<file path="src/rtl/step_response_meter_if.sv">
// Sample/stimulus and result signals exchanged between the step response meter and
// the harness driving it.
interface step_response_meter_if #(
    parameter int unsigned DATA_WIDTH = 21,
    parameter int unsigned CNT_WIDTH  = 31
);
    logic                  start;
    logic [DATA_WIDTH-1:0] initial_val;
    logic [DATA_WIDTH-1:0] final_val;
    logic [DATA_WIDTH-1:0] band;
    logic                  sample_valid;
    logic [DATA_WIDTH-1:0] sample;
    logic                  busy;
    logic                  done;
    logic                  timed_out;
    logic [CNT_WIDTH-1:0]  rise_time;
    logic [CNT_WIDTH-1:0]  settle_time;
    logic [DATA_WIDTH-1:0] peak;
    logic                  overshoot;

    modport master (
        output start, initial_val, final_val, band, sample_valid, sample,
        input  busy, done, timed_out, rise_time, settle_time, peak, overshoot
    );

    modport slave (
        input  start, initial_val, final_val, band, sample_valid, sample,
        output busy, done, timed_out, rise_time, settle_time, peak, overshoot
    );
endinterface

</file>
<file path="src/rtl/step_response_meter.sv">
// Step response meter: timestamps rise and settling of a sampled plant output after a
// step, tracks the peak in the step direction and flags overshoot or timeout.
module step_response_meter #(
    parameter int unsigned DATA_WIDTH  = 21,
    parameter int unsigned CNT_WIDTH   = 31,
    parameter int unsigned SETTLE_HOLD = 16,
    parameter int unsigned TIMEOUT     = 100000
) (
    input logic                 clk,
    input logic                 rst_n,
    step_response_meter_if.slave bus
);
    localparam int unsigned HoldW = $clog2(SETTLE_HOLD + 1);
    localparam logic [CNT_WIDTH-1:0] TimeoutVal = CNT_WIDTH'(TIMEOUT);
    localparam logic [HoldW-1:0]     HoldVal    = HoldW'(SETTLE_HOLD);

    typedef enum logic [1:0] {StIdle, StRise, StSettle} state_e;

    state_e                r_state, w_state_d;
    logic [CNT_WIDTH-1:0]  r_cnt, w_cnt_d;
    logic [CNT_WIDTH-1:0]  r_cand, w_cand_d;
    logic [CNT_WIDTH-1:0]  r_rise, w_rise_d;
    logic [CNT_WIDTH-1:0]  r_settle, w_settle_d;
    logic [HoldW-1:0]      r_hold, w_hold_d;
    logic [DATA_WIDTH-1:0] r_final, w_final_d;
    logic [DATA_WIDTH-1:0] r_band, w_band_d;
    logic [DATA_WIDTH-1:0] r_peak, w_peak_d;
    logic                  r_dir_up, w_dir_up_d;
    logic                  r_overshoot, w_overshoot_d;
    logic                  r_timed_out, w_timed_out_d;
    logic                  r_done, w_done_d;

    logic [DATA_WIDTH:0]   w_samp_x, w_final_x, w_diff, w_peak_new_x;
    logic [DATA_WIDTH-1:0] w_peak_new;
    logic                  w_in_band, w_hit, w_over_new, w_complete;
    logic [HoldW-1:0]      w_hold_inc;

    // Band test and overshoot compare are done one bit wider so nothing wraps.
    assign w_samp_x     = {1'b0, bus.sample};
    assign w_final_x    = {1'b0, r_final};
    assign w_diff       = (w_samp_x >= w_final_x) ? (w_samp_x - w_final_x) : (w_final_x - w_samp_x);
    assign w_in_band    = (w_diff <= {1'b0, r_band});
    assign w_hit        = bus.sample_valid && w_in_band;
    assign w_hold_inc   = r_hold + 1'b1;
    assign w_peak_new   = r_dir_up ? ((bus.sample > r_peak) ? bus.sample : r_peak)
                                   : ((bus.sample < r_peak) ? bus.sample : r_peak);
    assign w_peak_new_x = {1'b0, w_peak_new};
    assign w_over_new   = r_dir_up ? (w_peak_new_x > (w_final_x + {1'b0, r_band}))
                                   : ((w_peak_new_x + {1'b0, r_band}) < w_final_x);

    always_comb begin
        w_state_d     = r_state;
        w_cnt_d       = r_cnt;
        w_cand_d      = r_cand;
        w_rise_d      = r_rise;
        w_settle_d    = r_settle;
        w_hold_d      = r_hold;
        w_final_d     = r_final;
        w_band_d      = r_band;
        w_peak_d      = r_peak;
        w_dir_up_d    = r_dir_up;
        w_overshoot_d = r_overshoot;
        w_timed_out_d = r_timed_out;
        w_done_d      = 1'b0;
        w_complete    = 1'b0;
        unique case (r_state)
            StIdle: begin
                if (bus.start) begin
                    w_final_d     = bus.final_val;
                    w_band_d      = bus.band;
                    w_dir_up_d    = (bus.final_val >= bus.initial_val);
                    w_peak_d      = bus.initial_val;
                    w_cnt_d       = '0;
                    w_cand_d      = '0;
                    w_hold_d      = '0;
                    w_rise_d      = '0;
                    w_settle_d    = '0;
                    w_overshoot_d = 1'b0;
                    w_timed_out_d = 1'b0;
                    w_state_d     = StRise;
                end
            end
            StRise, StSettle: begin
                w_cnt_d = r_cnt + 1'b1;
                if (bus.sample_valid) begin
                    w_peak_d      = w_peak_new;
                    w_overshoot_d = w_over_new;
                end
                if (r_state == StRise) begin
                    if (w_hit) begin
                        w_rise_d  = r_cnt;
                        w_cand_d  = r_cnt;
                        w_hold_d  = HoldW'(1);
                        w_state_d = StSettle;
                        if (SETTLE_HOLD == 1) begin
                            w_settle_d = r_cnt;
                            w_complete = 1'b1;
                        end
                    end
                end else if (bus.sample_valid) begin
                    if (w_in_band) begin
                        if (r_hold == '0) w_cand_d = r_cnt;
                        w_hold_d = w_hold_inc;
                        if (w_hold_inc == HoldVal) begin
                            w_settle_d = (r_hold == '0) ? r_cnt : r_cand;
                            w_complete = 1'b1;
                        end
                    end else begin
                        w_hold_d = '0;
                    end
                end
                if (w_complete) begin
                    w_done_d  = 1'b1;
                    w_state_d = StIdle;
                end else if (r_cnt == TimeoutVal) begin
                    w_done_d      = 1'b1;
                    w_timed_out_d = 1'b1;
                    w_settle_d    = '1;
                    if (r_state == StRise && !w_hit) w_rise_d = '1;
                    w_state_d = StIdle;
                end
            end
            default: w_state_d = StIdle;
        endcase
    end

    always_ff @(posedge clk or negedge rst_n) begin
        if (!rst_n) begin
            r_state     <= StIdle;
            r_cnt       <= '0;
            r_cand      <= '0;
            r_rise      <= '0;
            r_settle    <= '0;
            r_hold      <= '0;
            r_final     <= '0;
            r_band      <= '0;
            r_peak      <= '0;
            r_dir_up    <= 1'b0;
            r_overshoot <= 1'b0;
            r_timed_out <= 1'b0;
            r_done      <= 1'b0;
        end else begin
            r_state     <= w_state_d;
            r_cnt       <= w_cnt_d;
            r_cand      <= w_cand_d;
            r_rise      <= w_rise_d;
            r_settle    <= w_settle_d;
            r_hold      <= w_hold_d;
            r_final     <= w_final_d;
            r_band      <= w_band_d;
            r_peak      <= w_peak_d;
            r_dir_up    <= w_dir_up_d;
            r_overshoot <= w_overshoot_d;
            r_timed_out <= w_timed_out_d;
            r_done      <= w_done_d;
        end
    end

    assign bus.busy        = (r_state != StIdle);
    assign bus.done        = r_done;
    assign bus.timed_out   = r_timed_out;
    assign bus.rise_time   = r_rise;
    assign bus.settle_time = r_settle;
    assign bus.peak        = r_peak;
    assign bus.overshoot   = r_overshoot;
endmodule

</file>
<file path="src/flat_wrapper.sv">
// flat-port wrapper written by rule: the top's interface ports become plain ports
module step_response_meter_flat 
#(
    parameter int unsigned DATA_WIDTH  = 21,
    parameter int unsigned CNT_WIDTH   = 31,
    parameter int unsigned SETTLE_HOLD = 16,
    parameter int unsigned TIMEOUT     = 100000
)
  (clk, rst_n, bus_start, bus_initial_val, bus_final_val, bus_band, bus_sample_valid, bus_sample, bus_busy, bus_done, bus_timed_out, bus_rise_time, bus_settle_time, bus_peak, bus_overshoot);
  step_response_meter_if #(.DATA_WIDTH(DATA_WIDTH), .CNT_WIDTH(CNT_WIDTH)) bus_i ();
  input logic clk;
  input logic rst_n;
  input wire logic [$bits(bus_i.start)-1:0] bus_start;
  input wire logic [$bits(bus_i.initial_val)-1:0] bus_initial_val;
  input wire logic [$bits(bus_i.final_val)-1:0] bus_final_val;
  input wire logic [$bits(bus_i.band)-1:0] bus_band;
  input wire logic [$bits(bus_i.sample_valid)-1:0] bus_sample_valid;
  input wire logic [$bits(bus_i.sample)-1:0] bus_sample;
  output wire logic [$bits(bus_i.busy)-1:0] bus_busy;
  output wire logic [$bits(bus_i.done)-1:0] bus_done;
  output wire logic [$bits(bus_i.timed_out)-1:0] bus_timed_out;
  output wire logic [$bits(bus_i.rise_time)-1:0] bus_rise_time;
  output wire logic [$bits(bus_i.settle_time)-1:0] bus_settle_time;
  output wire logic [$bits(bus_i.peak)-1:0] bus_peak;
  output wire logic [$bits(bus_i.overshoot)-1:0] bus_overshoot;
  assign bus_i.start = bus_start;
  assign bus_i.initial_val = bus_initial_val;
  assign bus_i.final_val = bus_final_val;
  assign bus_i.band = bus_band;
  assign bus_i.sample_valid = bus_sample_valid;
  assign bus_i.sample = bus_sample;
  assign bus_busy = bus_i.busy;
  assign bus_done = bus_i.done;
  assign bus_timed_out = bus_i.timed_out;
  assign bus_rise_time = bus_i.rise_time;
  assign bus_settle_time = bus_i.settle_time;
  assign bus_peak = bus_i.peak;
  assign bus_overshoot = bus_i.overshoot;
  step_response_meter #(.DATA_WIDTH(DATA_WIDTH), .CNT_WIDTH(CNT_WIDTH), .SETTLE_HOLD(SETTLE_HOLD), .TIMEOUT(TIMEOUT)) u_core (.clk(clk), .rst_n(rst_n), .bus(bus_i));
endmodule
</file>
<file path="config.mk">
export PLATFORM = asap7
export DESIGN_NAME = step_response_meter_flat
export DESIGN_NICKNAME = d
export VERILOG_FILES = /design/src/rtl/step_response_meter_if.sv /design/src/rtl/step_response_meter.sv /design/src/flat_wrapper.sv
export SDC_FILE = /design/constraint.sdc
export NUM_CORES = 1
export LEC_CHECK = 0
export ABC_CLOCK_PERIOD_IN_PS = 703
export BUFFER_PORTS_ARGS = -buffer_cell BUFx2_ASAP7_75t_R
export CAP_MARGIN = 20
export CORE_MARGIN = 0.5
export CORE_UTILIZATION = 42
export CORNER = BC
export DETAILED_ROUTE_END_ITERATION = 10
export GPL_TIMING_DRIVEN = 0
export PLACE_DENSITY_LB_ADDON = 0.12
export SLEW_MARGIN = 0
export SYNTH_ARGS = -nofsm -noshare
export SYNTH_HDL_FRONTEND = slang
export SYNTH_SLANG_ARGS = --single-unit
</file>
<file path="constraint.sdc">
# times in ps, capacitances in fF
create_clock -name clk -period 703 [get_ports clk]
set_clock_uncertainty 15 [all_clocks]
set_input_delay 140.6 -clock clk [delete_from_list [all_inputs] [get_ports clk]]
set_output_delay 140.6 -clock clk [all_outputs]
set_load 0.5 [all_outputs]
</file>
; ---- Yosys cells after proc, flatten, opt, wreduce, memory -nomap -nowiden
; Cells that the tools add are included.
[word_totals]
mem_bits_rw = 0
latch_bits = 0
rom_bits = 0
wordCells = 109
out_inout_bits = 87
input_bits = 88
n_memories = 0
ff_bits = 198
[op_classes]
eq_ne = 13
shift = 0
multipliers = 0
mux = 55
bitwise_logic = 0
order_cmp = 7
n_div = 0
n_addsub = 6
reduce_logical = 15
[ops]
columns = op, count
row1 = $mux W31, 17
row2 = $pmux W31 S2, 4
row3 = $mux W21, 5
row4 = $add A21 B21 Y22, 2
row5 = $sub A21 B21 Y22, 2
row6 = $ge A21 B21 Y1, 2
row7 = $pmux W21 S2, 1
row8 = $add A31 B1 Y31 const B, 1
row9 = $eq A31 B17 Y1 const B, 1
row10 = $mux W5, 5
row11 = $gt A21 B22 Y1, 1
row12 = $le A22 B21 Y1, 1
row13 = $lt A22 B21 Y1, 1
row14 = $mux W22, 1
row15 = $gt A21 B21 Y1, 1
row16 = $lt A21 B21 Y1, 1
row17 = $mux W1, 13
row18 = $mux W2, 5
row19 = $pmux W5 S2, 1
row20 = $ne A4 B1 Y1 const B, 2
row21 = $reduce_and A4 Y1, 2
row22 = $ne A2 B2 Y1 const B, 3
row23 = $ne A3 B2 Y1 const B, 2
row24 = $reduce_and A3 Y1, 2
row25 = 16 further kinds, 20

; ---- Longest topological paths before layout
[depth]
depth_word = 10
depth_mapped = 22
ltp_nobuf = 21

; ---- Worst setup path after synthesis
; Ideal clock, no wire load.
[synth_path]
path_kind = input -> register
from = input bus_sample[19]
to = register u_core.r_overshoot, in the netlist u_core.bus.overshoot
stages = 22
n_path_buf = 1
arrival_ps = 627.6
setup_ps = 14.7
required_time_ps = 673.3
slack_ps = 45.7
path_cell_list = BUFx3 XNOR2x2 OR4x1 OR3x1 OR3x2 AND3x2 OA211x2 OR4x1 FAx1 AND2x2 OR2x2 OR4x1 AND4x1 MAJx2 OA31x2 OAI22x1 AO222x2 AO222x2 AOI211x1 OAI22x1 OA211x2 OA21x2
[synth_between]
elab_chain_len = 8
elab_cells_between_ends = 11
classes_between = add/sub: 1 / order compare: 4 / mux: 6
[synth_lines]
columns = element, line_no
row1 = "start, declared", flat_wrapper.sv:18  ; input wire logic [$bits(bus_i.sample)-1:0] bus_sample;
row2 = $lt A21 B21 Y1 or $gt A21 B21 Y1 (tied branches), "step_response_meter.sv:46, step_response_meter.sv:45"
row3 = $mux W21 (on tied branches), "step_response_meter.sv:46, step_response_meter.sv:45"
row4 = $mux W21 *, step_response_meter.sv:45  ; assign w_peak_new = r_dir_up ? ((bus.sample > r_peak) ? bus.sample : r_peak)
row5 = $add A21 B21 Y22, step_response_meter.sv:49  ; : ((w_peak_new_x + {1'b0, r_band}) < w_final_x);
row6 = $lt A22 B21 Y1, step_response_meter.sv:49
row7 = $mux W1 *, step_response_meter.sv:48  ; assign w_over_new = r_dir_up ? (w_peak_new_x > (w_final_x + {1'b0, r_band}))
row8 = $mux W1 *, step_response_meter.sv:85  ; if (bus.sample_valid) begin
row9 = $pmux W1 S2 *, step_response_meter.sv:66  ; unique case (r_state)
row10 = "end signal, assigned", step_response_meter.sv:153  ; r_overshoot <= w_overshoot_d;
row11 = "end, declared", step_response_meter.sv:29  ; logic r_overshoot, w_overshoot_d;
; Every way passes the cells marked *; elsewhere a longest branch is shown, timed or not. The select of a mux whose other input is x is not followed.
; A chain may end at the register's enable or synchronous reset.

; ---- Final worst setup path
[layout_path]
from = input bus_sample[15]
to = register u_core.r_overshoot, in the netlist u_core.bus.overshoot
; Same word-level chain as after synthesis.

==> results.txt <==
----------------------------------------------------
[Yosys]
  Synth unique cells ... 56
  Sequential fraction of the synthesis area ... 0.262
  Post-synthesis sequential element count ... 198
  Most common flop cell mapped by yosys ... DFFASRHQNx1_ASAP7_75t_R
  Combinational family with the most area after synthesis ... compound AO/OA/AOI/OAI gates
  Synthesized-area fraction occupied by ao, oa, aoi and oai cells ... 0.300
  XOR/XNOR share of the synthesized area ... 0.0853
  Mean cell area of the mapped netlist ... 0.127 µm²
  Simple-Gate Fraction of Synth Area ... 0.239
  Number of instances in the synthesized netlist ... 2,264
  Adder-cell area share of the yosys netlist ... 0.0314
  Ys async rst share ... 1.00
  Post-synthesis cell area ... 287 µm²
  Synthesis Warnings ... 1

[Route]
  Via density per instance ... 8.18
  Total length of routed wires ... 8.35 mm
  Via count ... 23,700
  Initial DRC count ... 711
  Total DRC errors in the routed layout ... 0
  Post-route ant nets ... 0
  Wire length per cell after detailed routing ... 2.88 µm
  First-pass iteration count of the detailed router ... 5

[STA]
  Worst relative slew slack ... 0.459
  Final max-slew violation count ... 0
  Unrepaired setup endpoints after global routing ... false
  Fin Hold WS ... 25.0 ps
  Actual transition at the worst max-transition pin ... 173 ps
  Post-route fraction of the period consumed by the critical path ... 0.939
  Shortest period the worst path allows ... 660 ps
  Setup tns final ... 0 ps
  Final Hold Viols ... 0
  Setup violators final ... 0
  F_max ... 1520 MHz

[Place]
  Buffers on Ports ... 161
  # placed instances ... 2,866
  Half-perimeter wire length of the detailed placement result ... 6.81 mm
  Cell area after placement ... 315 µm²
  Final GP Congestion ... 0.601

[Setup path]
  Sort of element at the start of the critical path ... primary input
  Category of the worst setup path capture point ... flop
  Data arrival time of the critical path ... 690 ps
  Max FO, Critical Path ... 10
  Required time at the worst-slack endpoint ... 733 ps
  WS Path Type ... in2reg

[CTS]
  Clk root buf ... BUFx8_ASAP7_75t_R
  Number of post-CTS setup repair buffers ... 0
  Clock-pin slew on the worst setup and hold paths ... 12 ps
  Number of gates resized after CTS ... 0
  Sink count of the clock tree ... 198
  Buffers from clock root to sink, at most ... 2
  TritonCTS Buffers ... 17
  Post-CTS Hold Fix Bufs ... 0
  Worst-skew pair later-pin latency ... 68 ps
  H-tree levels ... 4
  TritonCTS clock tree ... done

[Die]
  Cell row count ... 96
  Area of the die ... 736 µm²
  Die boundary height ... 27.1 µm
  Chip width ... 27.1 µm
  Starting density of the core ... 0.424
  I/O Pins ... 175
  Std-Cell Core Area ... 676 µm²

[Power and ir drop]
  PwrDens ... 17,300 mW/mm²
  Max rail drop VDD ... 4.71 mV
  Total power ... 5600 µW
  Leak ... 0.185 µW

[Cells and area]
  Fillcell total ... 3,779
  Leading cell types in the layout, fill and taps excluded ... BUFx2_ASAP7_75t_R (301), AO21x1_ASAP7_75t_R (265), INVx1_ASAP7_75t_R (224)
  Non-filler cells in the finished layout ... 2,897
  Most frequent standard cell in the layout excluding fill and tap cells ... BUFx2_ASAP7_75t_R
  Multi-input logic area ... 188 µm²
  Proportion of layout cells with a drive suffix above 1 ... 0.363
  Area growth from synthesis to layout ... 12.8%
  Storage element area ... 75.1 µm²
  Final layout net count ... 2,735
  Final non-filler cell area ... 324 µm²
  Antenna diodes ... 0

[Outcome]
  Result of the run ... completed

[Global route]
  Vias in the first global route ... 21,200
  Global-route wire length before repair ... 12.1 mm
  Global router's overall resource usage ... 0.135
  Global route total overflow ... 0
  Largest net degree at the start of global routing ... 63

[Run]
  Max Cap Viol ... 0

[Hold path]
  Worst hold path class ... reg2reg

----------------------------------------------------
## kinds of logic (layout without fill, tap and decap cells)
kind of cell	after synthesis	in the layout
DFF	198	198
xor gates and xnor gates	152	152
buffers and inverters	397	592
adders and majority gates	67	67
other	1	198
AOI/OAI and AO/OA	718	718
and+or+nand+nor	731	731
## critical path, stage by stage
cell                  delay [ps]
BUFx2_ASAP7_75t_R             12
BUFx3_ASAP7_75t_R             21
XNOR2x2_ASAP7_75t_R           28
OR4x1_ASAP7_75t_R             27
OR3x1_ASAP7_75t_R             27
OR3x2_ASAP7_75t_R             34
AND3x2_ASAP7_75t_R            27
OA211x2_ASAP7_75t_R           34
OR4x1_ASAP7_75t_R             36
FAx1_ASAP7_75t_R              50
AND2x2_ASAP7_75t_R            23
OR2x2_ASAP7_75t_R             16
OR4x1_ASAP7_75t_R             26
AND4x1_ASAP7_75t_R            14
MAJx2_ASAP7_75t_R             23
OA31x2_ASAP7_75t_R            18
OAI22x1_ASAP7_75t_R           11
AO222x2_ASAP7_75t_R           20
AO222x2_ASAP7_75t_R           20
AOI211x1_ASAP7_75t_R          16
OAI22x1_ASAP7_75t_R           15
OA211x2_ASAP7_75t_R           24
OA21x2_ASAP7_75t_R            16
## worst paths after layout
path                       cells after the start  slack, ps                       start                          to
setup / recovery                              23         43              bus_sample[15]        u_core.bus.overshoot
hold / removal                                 1         25  u_core.bus.settle_time[24]  u_core.bus.settle_time[24]
setup reg to reg                              21         93           u_core.r_final[2]  u_core.bus.settle_time[14]
hold reg to reg                                1         25  u_core.bus.settle_time[24]  u_core.bus.settle_time[24]
max in group asynchronous                      2        503                       rst_n            u_core.r_band[7]
min in group asynchronous                      1         66                       rst_n    u_core.bus.rise_time[17]
## sequential cells by signal, summed over array words and instances (netlist names)
register / flops
u_core.bus.timed_out: 1
u_core.bus.peak: 21
u_core.r_final: 21
u_core.r_dir_up: 1
u_core.r_state: 2
u_core.bus.done: 1
u_core.r_band: 21
u_core.bus.settle_time: 31
u_core.bus.overshoot: 1
u_core.bus.rise_time: 31
u_core.r_cnt: 31
u_core.r_hold: 5
u_core.r_cand: 31
## through the flow
stage               setup slack [ps]   util
floorplan                       45.7      -
global placement               -9.71  0.465
detailed placement             -10.8  0.466
CTS                             48.0  0.479
global route                    33.3  0.479
finish                          43.0  0.479
## per-layer routing
metal,wire length (µm),vias to the layer above,share of wire,GRT usage
M1,-,8562,-,-
M2,2900,13500,0.35,0.287
M3,4510,1432,0.54,0.304
M4,715,193,0.086,0.0316
M5,215,2,0.026,0.0267
M6,6,0,0.00072,0
M7,0,-,0,0
## cell type report
type                            instances  area share
Tie cell                              198      0.0268
Multi-Input combinational cell       1668       0.582
Sequential cell                       198       0.232
Timing Repair Buffer                  164      0.0393
Clock buffer                           20      0.0181
Inverter                              224      0.0303
Tap cell                              241      0.0217
Clock inverter                         11     0.00761
Buffer                                173      0.0427
## synthesized netlist by cell type, types with 4 or more instances
cell                     count  share of area
AO211x2_ASAP7_75t_R         11         0.0089
OR2x2_ASAP7_75t_R           71          0.022
OR3x1_ASAP7_75t_R           83          0.025
AND3x1_ASAP7_75t_R          95          0.029
AOI221x1_ASAP7_75t_R         8         0.0057
AO32x1_ASAP7_75t_R          17         0.0069
AO21x1_ASAP7_75t_R         265          0.081
NOR2x1_ASAP7_75t_R         169          0.052
MAJx2_ASAP7_75t_R           64          0.029
AND5x1_ASAP7_75t_R          14         0.0057
AND3x2_ASAP7_75t_R           4         0.0014
OAI22x1_ASAP7_75t_R         40          0.020
BUFx2_ASAP7_75t_R          140          0.036
OR5x1_ASAP7_75t_R            8         0.0033
OR4x1_ASAP7_75t_R           24         0.0085
AO221x1_ASAP7_75t_R         56          0.028
AOI22x1_ASAP7_75t_R         13         0.0066
OA31x2_ASAP7_75t_R          17          0.013
OAI21x1_ASAP7_75t_R         42          0.017
AOI211x1_ASAP7_75t_R        13         0.0079
AOI21x1_ASAP7_75t_R         23         0.0093
BUFx6f_ASAP7_75t_R          10         0.0051
OA21x2_ASAP7_75t_R          84          0.030
BUFx4f_ASAP7_75t_R           5         0.0020
NOR3x1_ASAP7_75t_R          10         0.0056
NAND3x1_ASAP7_75t_R         25          0.014
AND4x1_ASAP7_75t_R          32          0.011
BUFx3_ASAP7_75t_R           18         0.0055
XOR2x2_ASAP7_75t_R          51          0.029
AO33x2_ASAP7_75t_R           5         0.0025
DFFASRHQNx1_ASAP7_75t_R    198           0.26
AO221x2_ASAP7_75t_R         21          0.012
OA211x2_ASAP7_75t_R         41          0.017
AO22x1_ASAP7_75t_R          22          0.010
AND2x2_ASAP7_75t_R          82          0.025
AO31x2_ASAP7_75t_R          12         0.0098
INVx1_ASAP7_75t_R          224          0.034
XNOR2x2_ASAP7_75t_R         95          0.053
NAND2x1_ASAP7_75t_R        103          0.031
OA22x2_ASAP7_75t_R          15         0.0076
## report_power, final
part | internal, µW | switching, µW | leakage, µW
clock | 254 | 202 | 0.00689
sequential | 465 | 104 | 0.0209
combinational | 2220 | 2350 | 0.158
total | 2940 | 2660 | 0.185
(Power assumes the default switching activity.)
